<file path="src/rtl/proc_pkg.sv">
// Shared processor constants for the multicycle datapath.
// Widths, opcodes and the LM/SM sequencer states.
package proc_pkg;

  localparam int DATA_W = 16;
  localparam int NREGS  = 8;
  localparam int IDX_W  = $clog2(NREGS);

  localparam logic [3:0] OP_LM = 4'd6;
  localparam logic [3:0] OP_SM = 4'd7;

  localparam logic [1:0] S_IDLE = 2'd0;
  localparam logic [1:0] S_XFER = 2'd1;
  localparam logic [1:0] S_DONE = 2'd2;

endpackage

</file>
<file path="src/rtl/lsb_priority_enc.sv">
// Lowest-set-bit priority encoder.
// Reports the index of bit 0-most set bit plus a valid flag.
module lsb_priority_enc #(
  parameter int W  = 8,
  parameter int IW = $clog2(W)
) (
  input  logic [W-1:0]  in,
  output logic [IW-1:0] idx,
  output logic          valid
);

  // scan high to low so the lowest set bit is assigned last
  always_comb begin
    idx   = '0;
    valid = 1'b0;
    for (int i = W - 1; i >= 0; i--) begin
      if (in[i]) begin
        idx   = i[IW-1:0];
        valid = 1'b1;
      end
    end
  end

endmodule

</file>
<file path="src/rtl/lmsm_sequencer.sv">
// Register-list walker for LM/SM multi-register transfers.
// One memory transfer per set list bit, lowest register first.
module lmsm_sequencer #(
  parameter int DATA_W = proc_pkg::DATA_W,
  parameter int NREGS  = proc_pkg::NREGS
) (
  input  logic              clk,
  input  logic              proc_rst,
  input  logic              start,
  input  logic              is_store,
  input  logic [NREGS-1:0]  reg_list,
  input  logic [DATA_W-1:0] base_addr,
  input  logic              mem_ack,
  output logic              busy,
  output logic              mem_req,
  output logic              mem_we,
  output logic [DATA_W-1:0] mem_addr,
  output logic [2:0]        reg_idx,
  output logic              rf_wen,
  output logic              done,
  output logic [3:0]        xfer_count
);

  import proc_pkg::*;

  localparam int IW = $clog2(NREGS);

  logic [1:0]        rst_q;
  logic              rst_n;
  logic [1:0]        state;
  logic [NREGS-1:0]  mask;
  logic [NREGS-1:0]  mask_clr;
  logic [NREGS-1:0]  enc_in;
  logic [DATA_W-1:0] ptr;
  logic [3:0]        count;
  logic              we;
  logic [IW-1:0]     cur_idx;
  logic [IW-1:0]     enc_idx;
  logic              enc_valid;

  // reset asserts at once, releases two clocks after proc_rst rises
  always_ff @(posedge clk or negedge proc_rst) begin
    if (!proc_rst) rst_q <= 2'b00;
    else           rst_q <= {rst_q[0], 1'b1};
  end

  assign rst_n = rst_q[1];

  assign mask_clr =
    mask & ~({{(NREGS-1){1'b0}}, 1'b1} << cur_idx);

  // one encoder: new list in IDLE, remaining list otherwise
  assign enc_in = (state == S_IDLE) ? reg_list : mask_clr;

  lsb_priority_enc #(
    .W  (NREGS),
    .IW (IW)
  ) u_enc (
    .in    (enc_in),
    .idx   (enc_idx),
    .valid (enc_valid)
  );

  // walker state: latch on start, advance on each ack
  always_ff @(posedge clk or negedge rst_n) begin
    if (!rst_n) begin
      state   <= S_IDLE;
      mask    <= '0;
      ptr     <= '0;
      count   <= '0;
      we      <= 1'b0;
      cur_idx <= '0;
    end else begin
      unique case (state)
        S_IDLE: begin
          if (start) begin
            mask    <= reg_list;
            ptr     <= base_addr;
            we      <= is_store;
            count   <= '0;
            cur_idx <= enc_idx;
            state   <= enc_valid ? S_XFER : S_DONE;
          end
        end
        S_XFER: begin
          if (mem_ack) begin
            mask  <= mask_clr;
            ptr   <= ptr + 1'b1;
            count <= count + 4'd1;
            if (enc_valid) cur_idx <= enc_idx;
            else           state   <= S_DONE;
          end
        end
        S_DONE: state <= S_IDLE;
        default: state <= S_IDLE;
      endcase
    end
  end

  assign busy       = (state != S_IDLE);
  assign mem_req    = (state == S_XFER);
  assign mem_we     = mem_req & we;
  assign mem_addr   = ptr;
  assign reg_idx    = 3'(cur_idx);
  assign rf_wen     = mem_req & mem_ack & ~mem_we;
  assign done       = (state == S_DONE);
  assign xfer_count = count;

endmodule

</file>
<file path="config.mk">
export PLATFORM = ihp-sg13g2
export DESIGN_NAME = lmsm_sequencer
export DESIGN_NICKNAME = d
export VERILOG_FILES = /design/src/rtl/proc_pkg.sv /design/src/rtl/lsb_priority_enc.sv /design/src/rtl/lmsm_sequencer.sv
export SDC_FILE = /design/constraint.sdc
export NUM_CORES = 1
export LEC_CHECK = 0
export BUFFER_PORTS_ARGS = -buffer_cell sg13g2_buf_1
export CORE_UTILIZATION = 40
export CTS_CLUSTER_DIAMETER = 60
export DETAILED_ROUTE_END_ITERATION = 10
export PLACE_DENSITY = 0.61
export SKIP_LAST_GASP = 1
export SLEW_MARGIN = 20
export SYNTH_ARGS = -nofsm -noshare
export SYNTH_HDL_FRONTEND = slang
export SYNTH_SLANG_ARGS = --single-unit
</file>
<file path="constraint.sdc">
create_clock -name clk -period 1.6 [get_ports clk]
set_clock_uncertainty 0.2 [all_clocks]
set_input_delay 0.48 -clock clk [delete_from_list [all_inputs] [get_ports clk]]
set_output_delay 0.48 -clock clk [all_outputs]
set_load 0.03 [all_outputs]
</file>
==> results.py <==
metrics = {
    "sta": {
        "setup_tns_ps": 0,
        "drv_fanout": 0,
        "final_max_slew_viol_count": 0,
        "fmax_mhz": 654,
        "timing.hold.ws_ps": -1.19,
        "rsz0062_at_grt": "false",
        "setup_viol": 0,
        "worstMarginPinSlew_ps": 250,
        "maxSlewHeadroom_pct": 90.0,
        "final_hold_viol_count": 1,
        "period_share_pct": 95.6,
        "period_needed_ps": 1530,
        "finalWorstSetupSlack_ps": 70.0,
    },
    "global_route": {
        "grt_max_degree": 9,
        "first_global_vias": 2248,
        "overflow": 0,
        "antenna_found_initial": 0,
        "grt_pass1_wl_um": 14000,
        "track_usage_pct": 7.01,
    },
    "worst_setup_path": {
        "reg2reg_to": "reg_idx[1]$_DFFE_PN0P_",
        "setup.worst_path.start_class": "register",
        "crit_chain": "buf_8, nand2b_2, inv_4, nand2_2, nor2_2, buf_4",
        "crit_path_max_fanout": 4,
        "r2r_start": "reg_idx[2]$_DFFE_PN0P_",
        "rr_worst_depth": 6,
        "required_ps": 920,
        "cp_data_arrival_time_ps": 850,
        "r2r_slack_ps": 110,
        "cp-end-kind": "output pin",
        "path_class": "reg -> out",
        "startpoint": "state[0]$_DFFE_PN0P_",
        "cpLargestDelayFamily": "buffers and inverters",
        "slowest_delay_ps": 220,
        "path_depth": 6,
        "crit_buf_inv": 3,
        "slowest_stage": "dfrbpq_2",
        "crit_path_end": "rf_wen",
    },
    "yosys": {
        "synth_comb_area_leader": "simple AND/OR/NAND/NOR gates",
        "yosys_most_used_dff": "dfrbpq_1",
        "yosys.area.top_type": "dfrbpq_1",
        "synth.area.top_cells": "dfrbpq_1 (45%), o21ai_1 (7.9%), nand3_1 (4.6%), nand2_1 (4.5%), a22oi_1 (4.4%)",
        "syn_avg_cell_area_um2": 14.6,
        "netlist_area_um2": 3910,
        "synthMuxAreaShare_pct": 0.464,
        "synthCells": 268,
        "synth_xor_area_share_pct": 1.11,
        "netlist.area_leader.share_pct": 45.1,
        "syn_nets": 297,
        "synth_common_cells": "dfrbpq_1 (36), o21ai_1 (34), nand2_1 (24), nor2_1 (21), nand3_1 (20)",
        "synth_warnings": 1,
        "ys_types": 32,
        "yosys.cell_count.top_type": "dfrbpq_1",
        "synth-compound-area-share_pct": 19.5,
        "synthSimpleGateAreaFrac_pct": 27.2,
        "synth_seq_cells": 36,
        "ys_seq_area_share_pct": 45.1,
    },
    "die": {
        "num_rows": 25,
        "die_h_um": 134,
        "core_um2": 9300,
        "design.portCount": 57,
        "start_util_pct": 42.1,
        "fp.dieW_um": 134,
        "tap_cells": 0,
        "dieArea_um2": 17900,
    },
    "clock_network": {
        "root_buffer": "buf_4",
        "clkSlewWorstSetupHoldPaths_ps": 40,
        "clock_sinks": 36,
        "h-tree-depth": 3,
        "cts_buffers": 9,
        "cts_tree": "done",
        "insertion_delay_ps": 220,
        "postCtsSetupBuffers": 0,
        "clockBufferDepth": 2,
    },
    "job": {
        "max-cap-violations": 0,
    },
    "placed_design": {
        "gp_congestion": 0.535,
        "pre_cts_ws_ps": 35.0,
        "portBuffers": 56,
        "hpwlAfterDp_um": 7050,
    },
    "power_and_ir_drop": {
        "max-vdd-ir-drop_uv": 7190,
        "leakagePower_nw": 303,
        "powerDensity_nw_per_um2": 962,
    },
    "finish": {
        "syn_to_final_growth_pct": 18.7,
        "drive_gt1_share_pct": 7.80,
        "fill_cells": 590,
        "fin_nets": 386,
        "diodes": 0,
    },
    "status": {
        "status": "finished with violations",
        "violations": "negative hold slack",
    },
    "drt": {
        "first_pass_iters": 4,
        "vias": 2170,
        "route.final.wire_length_um": 8940,
        "drc": 0,
        "drt_iter0_drc": 208,
        "wl_per_cell_um": 24.9,
        "viasPerCell": 6.04,
        "ant_nets": 0,
    },
    "worst_hold_path": {
        "hp-class": "reg -> reg",
    },
}
==> sequential cells by signal, summed over array words and instances (netlist names) <==
name / cells
xfer_count: 4
mem_addr: 16
mask: 8
we: 1
rst_q: 2
reg_idx: 3
state: 2
==> per-stage QoR <==
stage	area (um^2)	std cells	util (%)	total power, mW
after floorplan	3920	268	-	3.41
after global placement	4450	346	47.8	3.98
after detailed placement	4450	346	47.8	3.99
after global routing	4650	359	50.0	4.78
after CTS	4620	359	49.7	4.45
final	4650	359	50.0	4.47
==> final cells by class <==
cell class	count	area (um^2)	area share [%]
Multi-Input combinational cell	198	1900	40.8
Tie cell	1	7.26	0.156
Timing Repair Buffer	91	706	15.2
Clock inverter	4	21.8	0.469
Clock buffer	9	131	2.81
Sequential cell	36	1770	38.0
Inverter	20	116	2.50
==> logic make-up after synthesis <==
family                    Yosys count
xor gates and xnor gates            3
muxes                               1
AOI/OAI and AO/OA                  76
buffers and inverters              33
and+or+nand+nor                   118
other                               1
DFF                                36
==> power breakdown <==
group          total (mW)  internal (mW)  switching [mW]
logic                1.99          0.741            1.25
clock network       0.430          0.214           0.216
registers            2.05           1.79           0.263
==> layout by cell type (no fill, tap or decap), drive strengths merged, types with 5 or more instances in the layout <==
master / instances
nor2b: 7
a21o: 8
nand2: 24
nor2: 23
and2: 6
nand4: 6
a21oi: 15
nand2b: 5
dfrbpq: 36
buf: 100
nand3: 20
nor3: 9
inv: 24
a22oi: 16
o21ai: 34
==> worst reg2reg max path: stages (launching register included) <==
cell      delay, ps
dfrbpq_1        240
or3_1           200
a21o_1          140
a221oi_1        240
nand3_1         180
a21oi_1         100
or2_1            80
==> routing by layer <==
metal   wire length, um  vias up  share of wire [%]  global-route usage [%]
Metal3             3940       42                 44                    11.0
Metal4              234        0                2.6                       0
Metal2             4760      980                 53                    17.9
Metal1                -     1148                  -                       -
Metal5                0        -                  0                       0
==> what timing repair did <==
action                     in CTS  in global routing
gates resized for setup         8                  5
setup endpoints to repair       4                  6
gates cloned                    0                  0
hold buffers                    0                  0
pin swaps                       0                  0
==> how the worst min path moves through the flow <==
| stage | startpoint | to | slack, ps | cells past startpoint |
|---|---|---|---|---|
| floorplan | rst_q[0]$_DFF_PN0_ | rst_q[1]$_DFF_PN0_ | -20 | 0 |
| global placement | rst_q[0]$_DFF_PN0_ | rst_q[1]$_DFF_PN0_ | -10 | 0 |
| detailed placement | rst_q[0]$_DFF_PN0_ | rst_q[1]$_DFF_PN0_ | -9 | 0 |
| CTS | rst_q[0]$_DFF_PN0_ | rst_q[1]$_DFF_PN0_ | 2 | 0 |
| global route | rst_q[0]$_DFF_PN0_ | rst_q[1]$_DFF_PN0_ | 4 | 0 |
| finish | rst_q[0]$_DFF_PN0_ | rst_q[1]$_DFF_PN0_ | -1 | 0 |
(Power assumes the default switching activity.)
